**src/rtl/freq_divider_tracker.sv**
```systemverilog
// Measures the InFreq period in RefClk cycles and synthesises OutFreq with
// period = measured period * 2^n. Exposes the adjust/done lock handshake.
module freq_divider_tracker #(
    parameter int WIDTH = 16
) (
    input  logic             RefClk,
    input  logic             rst,
    input  logic             adjust,
    input  logic             InFreq,
    input  logic [2:0]       n,
    output logic             OutFreq,
    output logic             done,
    output logic             err,
    output logic [WIDTH-1:0] period,
    output logic [15:0]      shiftduration
);

    localparam int TW = WIDTH + 7;
    // Timeout fires on the cycle the counter would reach its all-ones value.
    localparam logic [WIDTH-1:0] CNT_TRIP = {{(WIDTH-1){1'b1}}, 1'b0};

    typedef enum logic [2:0] {
        S_IDLE,
        S_WAIT1,
        S_MEASURE,
        S_SCALE,
        S_RUN
    } state_t;

    state_t           state_q, state_d;
    logic             sync1_q, sync1_d;
    logic             sync2_q, sync2_d;
    logic             sync3_q, sync3_d;
    logic             in_edge_q, in_edge_d;
    logic [WIDTH-1:0] cnt_q, cnt_d;
    logic [TW-1:0]    tgt_q, tgt_d;
    logic [TW-1:0]    ocnt_q, ocnt_d;
    logic [2:0]       shc_q, shc_d;
    logic [2:0]       n_r_q, n_r_d;
    logic [15:0]      timer_q, timer_d;
    logic             out_q, out_d;
    logic             done_q, done_d;
    logic             err_q, err_d;
    logic [WIDTH-1:0] period_q, period_d;
    logic [15:0]      shdur_q, shdur_d;
    logic [15:0]      timer_inc;
    logic             enter_run;

    always_comb begin
        state_d   = state_q;
        sync1_d   = InFreq;
        sync2_d   = sync1_q;
        sync3_d   = sync2_q;
        in_edge_d = sync2_q & ~sync3_q;
        cnt_d     = cnt_q;
        tgt_d     = tgt_q;
        ocnt_d    = ocnt_q;
        shc_d     = shc_q;
        n_r_d     = n_r_q;
        timer_d   = timer_q;
        out_d     = out_q;
        done_d    = done_q;
        err_d     = err_q;
        period_d  = period_q;
        shdur_d   = shdur_q;
        enter_run = 1'b0;
        timer_inc = (timer_q == 16'hFFFF) ? timer_q : timer_q + 16'd1;

        case (state_q)
            S_WAIT1: begin
                timer_d = timer_inc;
                if (in_edge_q) begin
                    cnt_d   = {{(WIDTH-1){1'b0}}, 1'b1};
                    state_d = S_MEASURE;
                end else if (cnt_q == CNT_TRIP) begin
                    err_d   = 1'b1;
                    state_d = S_IDLE;
                end else begin
                    cnt_d = cnt_q + 1'b1;
                end
            end
            S_MEASURE: begin
                timer_d = timer_inc;
                if (in_edge_q) begin
                    period_d = cnt_q;
                    tgt_d    = TW'(cnt_q);
                    shc_d    = n_r_q;
                    if (n_r_q == 3'd0) enter_run = 1'b1;
                    else               state_d   = S_SCALE;
                end else if (cnt_q == CNT_TRIP) begin
                    err_d   = 1'b1;
                    state_d = S_IDLE;
                end else begin
                    cnt_d = cnt_q + 1'b1;
                end
            end
            S_SCALE: begin
                timer_d = timer_inc;
                tgt_d   = tgt_q << 1;
                shc_d   = shc_q - 3'd1;
                if (shc_q == 3'd1) enter_run = 1'b1;
            end
            S_RUN: begin
                ocnt_d = (ocnt_q == tgt_q - 1'b1) ? '0 : ocnt_q + 1'b1;
                // Odd targets put the extra cycle in the low phase.
                out_d  = (ocnt_d < (tgt_q >> 1));
            end
            default: ;
        endcase

        if (enter_run) begin
            state_d = S_RUN;
            done_d  = 1'b1;
            ocnt_d  = '0;
            out_d   = 1'b1;
            shdur_d = timer_inc;
        end

        if (adjust && (state_q == S_IDLE || state_q == S_RUN)) begin
            n_r_d   = n;
            err_d   = 1'b0;
            done_d  = 1'b0;
            out_d   = 1'b0;
            timer_d = '0;
            cnt_d   = '0;
            state_d = S_WAIT1;
        end
    end

    always_ff @(posedge RefClk) begin
        if (rst) begin
            state_q   <= S_IDLE;
            sync1_q   <= 1'b0;
            sync2_q   <= 1'b0;
            sync3_q   <= 1'b0;
            in_edge_q <= 1'b0;
            cnt_q     <= '0;
            tgt_q     <= '0;
            ocnt_q    <= '0;
            shc_q     <= '0;
            n_r_q     <= '0;
            timer_q   <= '0;
            out_q     <= 1'b0;
            done_q    <= 1'b0;
            err_q     <= 1'b0;
            period_q  <= '0;
            shdur_q   <= '0;
        end else begin
            state_q   <= state_d;
            sync1_q   <= sync1_d;
            sync2_q   <= sync2_d;
            sync3_q   <= sync3_d;
            in_edge_q <= in_edge_d;
            cnt_q     <= cnt_d;
            tgt_q     <= tgt_d;
            ocnt_q    <= ocnt_d;
            shc_q     <= shc_d;
            n_r_q     <= n_r_d;
            timer_q   <= timer_d;
            out_q     <= out_d;
            done_q    <= done_d;
            err_q     <= err_d;
            period_q  <= period_d;
            shdur_q   <= shdur_d;
        end
    end

    assign OutFreq       = out_q;
    assign done          = done_q;
    assign err           = err_q;
    assign period        = period_q;
    assign shiftduration = shdur_q;

endmodule

```
**config.mk**
```make
export PLATFORM = asap7
export DESIGN_NAME = freq_divider_tracker
export DESIGN_NICKNAME = d
export VERILOG_FILES = /design/src/rtl/freq_divider_tracker.sv
export SDC_FILE = /design/constraint.sdc
export NUM_CORES = 1
export LEC_CHECK = 0
export BUFFER_PORTS_ARGS = -buffer_cell BUFx3_ASAP7_75t_R
export CELL_PAD_IN_SITES_DETAIL_PLACEMENT = 1
export CELL_PAD_IN_SITES_GLOBAL_PLACEMENT = 1
export CORE_MARGIN = 1
export CORE_UTILIZATION = 35
export CORNER = TC
export CTS_CLUSTER_SIZE = 25
export DETAILED_ROUTE_END_ITERATION = 6
export PLACE_DENSITY = 0.62
export SLEW_MARGIN = 25
export SYNTH_ARGS = -nofsm -noshare
export SYNTH_HDL_FRONTEND = slang
export SYNTH_SLANG_ARGS = --single-unit
```
**constraint.sdc**
```tcl
# times in ps, capacitances in fF
create_clock -name RefClk -period 550 [get_ports RefClk]
set_input_delay 27.5 -clock RefClk [delete_from_list [all_inputs] [get_ports RefClk]]
set_output_delay 27.5 -clock RefClk [all_outputs]
set_load 5 [all_outputs]
```
# Word level (Yosys, flattened, before mapping)
# Index checks and enable logic that the tools add are counted.
# word_totals
elab_cells	84
reg_bits	126
input_bits	7
output_inout_bits	35
# op_classes
mux	23
n_bitwise	3
add_sub_neg	5
reduce_logical	21
eq_ne	13
magnitude_cmp	1
# ops
operator	n
$mux 16	4
$mux 23	2
$pmux 23 s2	1
$add 16x1->16 const B	2
$eq 16x16->1 const B	2
$pmux 16 s2	1
$add 23x1->23 const B	1
$eq 23x23->1	1
$lt 23x22->1	1
$sub 23x1->23 const B	1
$mux 3	6
$pmux 3 s2	2
$reduce_and 2->1	6
$eq 3x1->1 const B	2
$eq 3x2->1 const B	2
$logic_not 3->1	2
$mux 1	6
$reduce_bool 2->1	3
$reduce_or 2->1	3
$reduce_or 3->1	2
$ne 5x5->1 const B	1
$ne 2x2->1 const B	2
$ne 4x4->1 const B	1
$reduce_bool 4->1	1
10 further kinds	11

# Depth between registers and ports, before layout
# Gate-level depths: netlist of run 1.
# depth
depth_word	6
depth_mapped	14
ltp_nobuf	11

# Worst setup path after synthesis of run 1
# Ideal clock, no wire load.
# synth_timing
kind	register to register
from	register ocnt_q[4]
to	register out_q, in the netlist OutFreq
arrival_time_ps	492.3
setup_ps	20.7
setup_slack_ps	37.0
period_less_slack_ps	513.0
required_ps	529.3
path_stages_with_launch	14
path_cell_list	DFFHQNx1 -> BUFx3 -> OR5x1 -> BUFx3 -> OR5x1 -> OR3x2 -> OR4x1 -> XNOR2x2 -> AOI21x1 -> AO32x1 -> OA211x2 -> OR3x1 -> OR4x1 -> OAI21x1
# synth_between
elab_chain_len	5
word_cells_on_any_way	6
classes_between	1 x add/sub; 1 x order compare; 1 x eq/ne; 3 x mux
# synth_lines
item	line_no	rtl
start, declared	37	logic [TW-1:0] ocnt_q, ocnt_d;
start signal, assigned	156	ocnt_q <= ocnt_d;
$add 23x1->23 / $eq 23x23->1 (equally long branches)	104	ocnt_d = (ocnt_q == tgt_q - 1'b1) ? '0 : ocnt_q + 1'b1;
$mux 23 *	104	
$lt 23x22->1 *	106	out_d = (ocnt_d < (tgt_q >> 1));
$mux 1 *	69	case (state_q)
$mux 1 *	111	if (enter_run) begin
end signal, assigned	160	out_q <= out_d;
end, declared	41	logic out_q, out_d;
# Mark *: on every way between the ends. The rest lies on a longest branch, timed or not. The select of a mux whose other input is x is not followed.
# A chain may end at the register's enable or synchronous reset.

# Worst setup path in the final report of run 1
# layout_timing
from	register tgt_q[5]
to	register out_q, in the netlist OutFreq
# layout_between
elab_chain_len	6
# layout_lines
item	line_no	rtl
start, declared	36	logic [TW-1:0] tgt_q, tgt_d;
start signal, assigned	155	tgt_q <= tgt_d;
$sub 23x1->23	104	
$eq 23x23->1	104	
$mux 23	104	
$lt 23x22->1 *	106	
$mux 1 *	69	
$mux 1 *	111	
# Marks and branches as above.

==> impl_metrics.csv, run 1 <==
group,metric,value,unit
place,gp_congestion,0.586,
power_and_ir_drop,p_int,0.502,mW
detailed_routing,drt-wirelength-per-cell,2.39,microns
synthesis,ys_ff_latch,126,
power_and_ir_drop,power.density,4900,mW/mm^2
worst_setup_path,cp_cell_sequence,"AND3x1 > AND4x1 > XNOR2x1 > AO32x1 > AND5x2 > NAND2x1 > BUFx6f > AO32x1 > OA211x2 > OR3x1 > OR4x1 > OAI21x1",
grt,grt.overflow.total,0,
floorplanning,die_h,20.4,microns
timing,finalMaxSlewViolations,0,
worst_setup_path,end_kind,"flip-flop",
grt,grt_pass1_vias,8241,
grt,grt.total_usage,8.22,%
synthesis,yosysTopAreaCell,"DFFHQNx1",
worst_setup_path,r2r_slack,32,ps
synthesis,synth-seq-area-share,31.0,%
timing,skew,6.00,ps
run_status,status,"finished, final reports clean",
synthesis,synth_area_leaders,"DFFHQNx1 (31%), OA211x2 (6.9%), NAND2x1 (6.3%)",
synthesis,synthFlopType,"DFFHQNx1",
grt,use_m4,1.99,%
power_and_ir_drop,pwr-share-comb,4.3,%
timing,worst-slew-pin-transition,186,ps
detailed_routing,finalWirelength,2.78,mm
detailed_routing,dr.pass1.iters,4,
layout,seq_area,36.7,sq um
detailed_routing,route.vias.total,8898,
layout,multiInputGateArea,71.6,sq um
clock_network,cts.sinks,126,
grt,grt_first_pass_wirelength,4.32,mm
detailed_routing,drtIter0Drc,215,
worst_setup_path,crit_arrival,589,ps
worst_setup_path,slowest_delay,74,ps
power_and_ir_drop,switchingPower,0.143,mW
worst_setup_path,critPathLaunch,"tgt_q[5]",
clock_network,cts_resized,0,
timing,relSlewSlack,41.9,%
worst_setup_path,r2r_start,"tgt_q[5]",
synthesis,synth_compound_area_share,25.4,%
grt,grt.m3_usage,16.1,%
power_and_ir_drop,pwr-share-clk,52.8,%
synthesis,synthCells,972,
floorplanning,core,332,sq um
synthesis,yosys-top-cells-count,"DFFHQNx1 (126), INVx1 (106), NAND2x1 (86)",
layout,post-route-util,39.7,%
detailed_routing,drc,0,
synthesis,synth.top_cell.area_share,31.0,%
synthesis,avgSynthCellArea,0.122,sq um
synthesis,synth.distinct_cells,38,
clock_network,clk_pin_slew_worst_paths,16,ps
worst_setup_path,crit_path_max_fanout,10,
worst_setup_path,startpoint_type,"flip-flop",
clock_network,clockBufferDepth,2,
timing,final-setup-viol-count,0,
power_and_ir_drop,p_leak,145,nW
synthesis,synth_most_common_cell,"DFFHQNx1",
min_path,hp-start,"n[2]",
worst_setup_path,crit_required,620,ps
synthesis,yosys.area_share.xor_xnor,7.20,%
power_and_ir_drop,ir_drop,2.26,mV
min_path,hold_depth,4,
clock_network,numCtsBuffers,17,
clock_network,ctsRootBufferMaster,"BUFx4",
power_and_ir_drop,power_frac_seq,42.9,%
worst_setup_path,crit_type,"flip-flop to flip-flop",
detailed_routing,ant_nets,0,
layout,final_nets,1022,
floorplanning,die_w,20.4,microns
synthesis,syn-cell-area,119,sq um
detailed_routing,drt-vias-per-instance,7.66,
worst_setup_path,r2r_cells,12,
floorplanning,dieArea,416,sq um
clock_network,tritoncts,"built",
power_and_ir_drop,switching_share,22.2,%
clock_network,cts_setup_buffers,0,
floorplanning,start_util,35.7,%
layout,area_growth,11.2,%
timing,period_share,94.3,%
worst_setup_path,cpMaxStageDelayCell,"DFFHQNx1",
min_path,holdPathEnd,"n_r_q[2]",
worst_setup_path,r2r_end,"OutFreq",
timing,clock.fmax,1930,MHz
timing,layout_min_cycle_time,518,ps
place,io_buffers,41,
clock_network,cts-hold-fix-buffers,14,
place,dp_hpwl,2.02,mm
synthesis,syn_nets,979,
synthesis,synth_warnings,1,
layout,fillers,2037,
layout,diodes,0,
layout,drive_above_1_share,36.2,%
min_path,min_path_type,"input port to flip-flop",
synthesis,synth_comb_area_leader,"simple AND/OR/NAND/NOR gates",
grt,grt_max_degree,37,
synthesis,yosys.area_share.simple,27.6,%
synthesis,async_reset_ff_share,0,%
synthesis,synth_adder_area_share,0.221,%
flow_run,drv_cap,0,
worst_setup_path,path_common_cell,"AO32x1",
floorplanning,io_pins,42,
timing,hold_viol_final,0,
grt,busiest_layer,"M2",
worst_setup_path,critical_path_buf_inv_count,1,
floorplanning,rows,67,
grt,grt_util_m2,20.3,%
clock_network,clock_latency,86,ps
clock_network,htreeDepth,4,
timing,rsz0062_at_grt,"false",
worst_setup_path,crit_family,"simple AND/OR/NAND/NOR gates",
timing,tns,0,ps
metrics by stage:
stage	setup slack, ps	std cells	power (mW)	hold WS, ps	cell area, sq um
floorplan	37.0	972	0.308	33.5	119
global placement	37.1	1114	0.312	49.2	124
detailed placement	32.5	1114	0.312	49.2	124
CTS	32.5	1160	0.650	0.529	132
global route	15.8	1162	0.660	0.383	132
finish	31.5	1162	0.646	7.27	132
routing by layer:
metal  wire length (microns)  vias up
M2                      1270     5103
M4                       126       37
M1                         -     3488
M7                         0        -
M6                         0        0
M5                        41        0
M3                      1340      270
cell usage in the layout, fill, tap and decap left out, types with 2 or more instances in the layout:
master and n:
BUFx24 3, BUFx2 16, OA211x2 70, BUFx3 81, XNOR2x2 37, BUFx10 18, AND4x1 20, AOI21x1 18
AO32x1 9, OA222x2 2, OAI21x1 19, OA221x2 2, NAND2x1 86, OR5x1 6, AO22x1 10, NAND3x1 2
DFFHQNx1 126, MAJx2 2, AOI211x1 20, AND2x2 41, AO21x1 61, OAI22x1 5, BUFx4f 4, NOR2x1 28
OR4x1 19, INVx1 106, XNOR2x1 2, INVx5 3, OA21x2 34, AO221x1 3, XOR2x2 14, AND3x1 62
AND5x2 3, AND5x1 14, OR3x1 39, OR2x2 31, BUFx6f 2
cells by family (layout without fill, tap and decap cells):
group | Yosys count | after routing
and+or+nand+nor | 352 | 352
xor gates and xnor gates | 53 | 53
adders and majority gates | 2 | 2
AOI/OAI and AO/OA | 258 | 258
buffers and inverters | 181 | 237
DFF | 126 | 126
flip-flops by register name, indices dropped and copies added (netlist names):
register,count
ocnt_q,23
sync1_q,1
OutFreq,1
sync3_q,1
in_edge_q,1
done,1
state_q,3
tgt_q,23
sync2_q,1
err,1
timer_q,16
cnt_q,16
period,16
shiftduration,16
shc_q,3
n_r_q,3
area by class of cell:
type,instances,area share [%]
Tap cell,134,2.96
Clock inverter,6,0.619
Multi-Input combinational cell,665,54.3
Inverter,106,3.52
Sequential cell,126,27.9
Clock buffer,26,4.21
Timing Repair Buffer,99,6.48
worst reg2reg max path, stage delays in order (launching register included):
cell,delay (ps)
DFFHQNx1,74
AND3x1,48
AND4x1,64
XNOR2x1,32
AO32x1,32
AND5x2,43
NAND2x1,27
BUFx6f,32
AO32x1,31
OA211x2,39
OR3x1,30
OR4x1,40
OAI21x1,13
power groups by stage:
stage                     registers (mW)  logic, mW  clock network (mW)
final                              0.277     0.0279               0.341
after detailed placement           0.286     0.0260                   0
after global placement             0.286     0.0260                   0
after floorplan                    0.285     0.0233                   0
after CTS                          0.277     0.0278               0.346
after global routing               0.276     0.0294               0.354
worst max-delay path by stage:
| stage | end | slack (ps) | cells after the start |
|---|---|---|---|
| floorplan | OutFreq | 37 | 13 |
| global placement | OutFreq | 37 | 12 |
| detailed placement | OutFreq | 32 | 12 |
| CTS | OutFreq | 33 | 12 |
| global route | OutFreq | 16 | 12 |
| finish | OutFreq | 32 | 12 |
No activity file was read; power rests on OpenSTA's default activity.
==> inputs of run 2 (changes only) <==
--- a/config.mk
+++ b/config.mk
@@ -14,6 +14,7 @@
 export CTS_CLUSTER_SIZE = 25
 export DETAILED_ROUTE_END_ITERATION = 6
 export PLACE_DENSITY = 0.62
+export RECOVER_POWER = 100
 export SLEW_MARGIN = 25
 export SYNTH_ARGS = -nofsm -noshare
 export SYNTH_HDL_FRONTEND = slang
==> run 2 against run 1 <==
Compared with the run above:
- final area is 0.64% lower
- count of clock-buffer cells in the layout stayed put
- sequential cell count stayed put
- sequential share of layout area is 0.18 points higher
- cell count stayed put
- die area stayed put
- non-clock buffer count stayed put
- wire length is 0.11% lower
==> impl_metrics.csv, run 2 (synthesis results as in run 1) <==
group,metric,value,unit
run_status,status,"finished, final reports clean",
clock_network,tritoncts,"built",
clock_network,cts.sinks,126,
grt,grt.total_usage,8.22,%
detailed_routing,finalWirelength,2.78,mm
detailed_routing,route.vias.total,8879,
clock_network,clockBufferDepth,2,
worst_setup_path,startpoint_type,"flip-flop",
clock_network,cts_resized,0,
detailed_routing,drt-wirelength-per-cell,2.39,microns
detailed_routing,m4_length,127,microns
timing,clock.fmax,1920,MHz
layout,layoutNonFillerInstCount,1162,
grt,grt_max_degree,37,
timing,finalMaxSlewViolations,0,
grt,grt.overflow.total,0,
timing,final-setup-viol-count,0,
clock_network,clk_pin_slew_worst_paths,16,ps
floorplanning,start_util,35.7,%
place,gp_congestion,0.586,
timing,rsz0062_at_grt,"false",
layout,area_growth,10.5,%
timing,fin_ws,27.9,ps
detailed_routing,drc,0,
timing,skew,6.00,ps
grt,grt_first_pass_wirelength,4.32,mm
detailed_routing,wl_m3,1.34,mm
layout,final_cell_mix,"DFFHQNx1 (126), INVx1 (106), NAND2x1 (86)",
layout,reg_top3,"ocnt_q x23, tgt_q x23",
floorplanning,core,332,sq um
floorplanning,die_w,20.4,microns
worst_setup_path,crit_required,620,ps
place,dp_hpwl,2.02,mm
layout,layout_commonest_cell,"DFFHQNx1",
clock_network,numCtsBuffers,17,
power_and_ir_drop,power.density,4930,mW/mm^2
detailed_routing,m2_length,1.27,mm
flow_run,drv_cap,0,
power_and_ir_drop,ir_drop,2.26,mV
floorplanning,rows,67,
power_and_ir_drop,p_leak,142,nW
layout,drive_above_1_share,36.1,%
worst_setup_path,crit_path_max_fanout,9,
timing,hold_viol_final,0,
clock_network,clock_latency,86,ps
layout,diodes,0,
clock_network,ctsRootBufferMaster,"BUFx4",
worst_setup_path,end_kind,"flip-flop",
worst_setup_path,crit_arrival,592,ps
min_path,min_path_type,"input port to flip-flop",
timing,period_share,94.9,%
layout,final_nets,1022,
floorplanning,die_h,20.4,microns
place,dpl_cell_area,124,sq um
detailed_routing,dr.pass1.iters,4,
detailed_routing,ant_nets,0,
place,place_inst,1114,
detailed_routing,drtIter0Drc,206,
place,io_buffers,41,
worst_setup_path,crit_type,"flip-flop to flip-flop",
timing,tns,0,ps
timing,worst-slew-pin-transition,186,ps
timing,relSlewSlack,42.0,%
clock_network,htreeDepth,4,
detailed_routing,drt-vias-per-instance,7.64,
floorplanning,io_pins,42,
layout,fin_area,131,sq um
place,dpl_worst_slack,32.5,ps
floorplanning,dieArea,416,sq um
grt,grt_pass1_vias,8241,
timing,layout_min_cycle_time,522,ps
-- run 2: cell count changes in the layout (fill, tap and decap cells not counted) --
cell,before,now
BUFx2,16,58
BUFx3,81,40
AND5x1,14,15
AND5x2,3,2
BUFx6f,2,1
-- run 2: timing repair --
item                                   CTS  global route
setup buffers                            0             0
hold buffers                            14             2
endpoints found under the hold margin   27             2
setup endpoints to repair                0             0
-- run 2: final cells by class --
type | instances | area (sq um)
fillers | 2049 | 201
multi-input cells | 665 | 71.4
clock inverters | 6 | 0.816
clock buffers | 26 | 5.55
inverters | 106 | 4.64
repair buffers | 99 | 7.87
well taps | 134 | 3.91
flip-flops and latches | 126 | 36.7
-- run 2: through the flow --
| step | hold slack (ps) | total power, mW | util, % |
|---|---|---|---|
| detailed placement | 49.2 | 0.312 | 37.4 |
| global placement | 49.2 | 0.312 | 37.4 |
| global route | 0.383 | 0.660 | 39.4 |
| floorplan | 33.5 | 0.308 | - |
| finish | 6.97 | 0.646 | 39.4 |
| CTS | 0.529 | 0.650 | 39.6 |
-- run 2: routing by layer --
layer | global-route usage (%) | part of all wire (%) | vias up
M4 | 1.99 | 4.6 | 37
M5 | 1.57 | 1.4 | 0
M3 | 16.1 | 48 | 279
M1 | - | - | 3488
M2 | 20.3 | 46 | 5075
M7 | 0 | 0 | -
M6 | 0 | 0 | 0
-- run 2: path summary, 6_finish.rpt --
| path | cells past startpoint | slack (ps) | end | from |
|---|---|---|---|---|
| setup / recovery | 13 | 28 | OutFreq | tgt_q[5] |
| hold / removal | 4 | 7 | n_r_q[2] | n[2] |
| setup reg to reg | 13 | 28 | OutFreq | tgt_q[5] |
| hold reg to reg | 1 | 50 | sync2_q | sync1_q |
-- run 2: report_power, final --
group	total, mW	switching, mW	internal [mW]
Sequential	0.277	0.00213	0.275
Clock	0.341	0.125	0.216
Combinational	0.0277	0.0161	0.0114
-- run 2: worst max-delay path, cell delays in order (launching register included) --
cell and delay (ps):
DFFHQNx1 74, AND3x1 47, BUFx2 36, AND5x1 44, XNOR2x2 26, OA21x2 22
AND5x1 45, BUFx3 32, AOI21x1 22, AO32x1 34, OA211x2 39, OR3x1 30
OR4x1 40, OAI21x1 13
==> inputs of run 3 (changes only) <==
==> constraint.sdc (replaced) <==
# times in ps, capacitances in fF
create_clock -name RefClk -period 630 [get_ports RefClk]
set_input_delay 31.5 -clock RefClk [delete_from_list [all_inputs] [get_ports RefClk]]
set_output_delay 31.5 -clock RefClk [all_outputs]
set_load 5 [all_outputs]
==> run 3 against run 2 <==
Compared with the run above:
- register-to-register slack gained 14 ps
- global-route usage shrank 0.22 points
- core utilization shrank 1.0 points
- first-iteration DRC count shrank 2.4%
- non-clock buffer count shrank 27
- largest cell class unchanged
==> impl_metrics.csv, run 3 (synthesis results as in run 1) <==
group,metric,value,unit
run_status,status,"finished, final reports clean",
layout,reg_top3,"ocnt_q x23, tgt_q x23",
timing,period_share,93.4,%
detailed_routing,drc,0,
worst_setup_path,crit_path_max_fanout,16,
layout,final_cell_mix,"DFFHQNx1 (126), INVx1 (106), NAND2x1 (86)",
clock_network,ctsRootBufferMaster,"BUFx4",
clock_network,clk_pin_slew_worst_paths,14,ps
clock_network,cts.sinks,126,
layout,drive_above_1_share,34.1,%
floorplanning,rows,67,
grt,grt.overflow.total,0,
clock_network,tritoncts,"built",
power_and_ir_drop,p_int,0.411,mW
worst_setup_path,cp_cell_sequence,"AND5x2 > AND4x1 > AND3x1 > OA21x2 > AND5x2 > NAND2x1 > BUFx2 > NAND3x1 > AND5x1 > AND5x1 > AO21x1 > OAI21x1",
place,gp_congestion,0.573,
layout,diodes,0,
timing,clock.fmax,1700,MHz
worst_setup_path,cpMaxStageDelayCell,"DFFHQNx1",
power_and_ir_drop,power.total,0.525,mW
grt,grt_max_degree,37,
floorplanning,start_util,35.7,%
layout,final_nets,995,
clock_network,cts_resized,0,
timing,hold_viol_final,0,
detailed_routing,ant_nets,0,
power_and_ir_drop,switchingPower,0.113,mW
power_and_ir_drop,switching_share,21.6,%
clock_network,htreeDepth,4,
worst_setup_path,end_kind,"flip-flop",
detailed_routing,drt-wirelength-per-cell,2.40,microns
floorplanning,die_h,20.4,microns
timing,relSlewSlack,43.0,%
layout,area_growth,7.64,%
detailed_routing,drt-vias-per-instance,7.68,
timing,rsz0062_at_grt,"false",
timing,worst-slew-pin-transition,182,ps
place,io_buffers,41,
worst_setup_path,crit_required,708,ps
clock_network,cts-hold-fix-buffers,12,
place,place_inst,1091,
floorplanning,io_pins,42,
clock_network,clockBufferDepth,2,
place,dp_hpwl,1.96,mm
power_and_ir_drop,pwr-share-comb,4.4,%
layout,layoutNonFillerInstCount,1131,
grt,grt_first_pass_wirelength,4.21,mm
worst_setup_path,crit_arrival,666,ps
timing,tns,0,ps
clock_network,clock_latency,85,ps
worst_setup_path,slowest_delay,77,ps
floorplanning,die_w,20.4,microns
min_path,min_path_type,"input port to flip-flop",
clock_network,numCtsBuffers,17,
power_and_ir_drop,pwr-share-clk,49.4,%
timing,final-setup-viol-count,0,
layout,layout_commonest_cell,"DFFHQNx1",
power_and_ir_drop,power.density,4110,mW/mm^2
power_and_ir_drop,power_frac_seq,46.2,%
detailed_routing,drtIter0Drc,201,
grt,grt.total_usage,7.99,%
timing,skew,5.08,ps
timing,finalMaxSlewViolations,0,
layout,fillers,2000,
floorplanning,dieArea,416,sq um
floorplanning,core,332,sq um
grt,grt_pass1_vias,8077,
detailed_routing,route.vias.total,8688,
worst_setup_path,startpoint_type,"flip-flop",
detailed_routing,dr.pass1.iters,4,
timing,whs,5.06,ps
flow_run,drv_cap,0,
power_and_ir_drop,ir_drop,1.61,mV
clock_network,cts_setup_buffers,0,
detailed_routing,finalWirelength,2.71,mm
power_and_ir_drop,p_leak,135,nW
worst_setup_path,crit_type,"flip-flop to flip-flop",
timing,layout_min_cycle_time,588,ps
[run 3: cell types whose count changed in the layout (fill, tap and decap cells not counted), sizes merged]
cell	previous run	this run
BUF	125	97
INV	111	109
CKINVDC	1	0
[run 3: worst paths after layout]
check           start   endpoint  slack, ps  depth (start not counted)
min reg2reg   sync3_q  in_edge_q         50                          1
max reg2reg  tgt_q[4]    OutFreq         42                         12
min               rst    sync2_q          5                          3
max          tgt_q[4]    OutFreq         42                         12
[run 3: area by class of cell]
type | count | area, sq um | share of cell area [%]
multi-input combinational | 665 | 71.6 | 56.1
sequential | 126 | 36.7 | 28.8
timing repair buffer | 72 | 5.55 | 4.35
clock buffer | 25 | 4.90 | 3.84
inverter | 106 | 4.64 | 3.63
tap | 134 | 3.91 | 3.06
clock inverter | 3 | 0.248 | 0.194
[run 3: stage by stage]
stage / setup WS, ps / instance area, sq um / util (%)
CTS: 51.1 / 128 / 38.6
global route: 21.7 / 128 / 38.4
floorplan: 117 / 119 / -
detailed placement: 50.4 / 122 / 36.8
finish: 41.6 / 128 / 38.4
global placement: 63.0 / 122 / 36.8
[run 3: metal layers]
metal | routed length (microns) | vias to the layer above | global-route usage [%]
M2 | 1220 | 4899 | 19.7
M5 | 50 | 0 | 1.62
M1 | - | 3429 | -
M3 | 1280 | 320 | 15.5
M4 | 163 | 40 | 2.08
M6 | 0 | 0 | 0
M7 | 0 | - | 0
[run 3: power groups by stage]
stage / clock [mW] / sequential [mW] / combinational (mW)
floorplan: 0 / 0.249 / 0.0204
global placement: 0 / 0.250 / 0.0222
detailed placement: 0 / 0.250 / 0.0222
CTS: 0.262 / 0.242 / 0.0236
global route: 0.271 / 0.242 / 0.0247
finish: 0.259 / 0.242 / 0.0233
[run 3: worst max-delay path: cells and delay by family (launching register included)]
family	cells	cell delay (ps)
simple gates	8	390
flops	1	77
compound gates	3	54
buf+inv	1	51
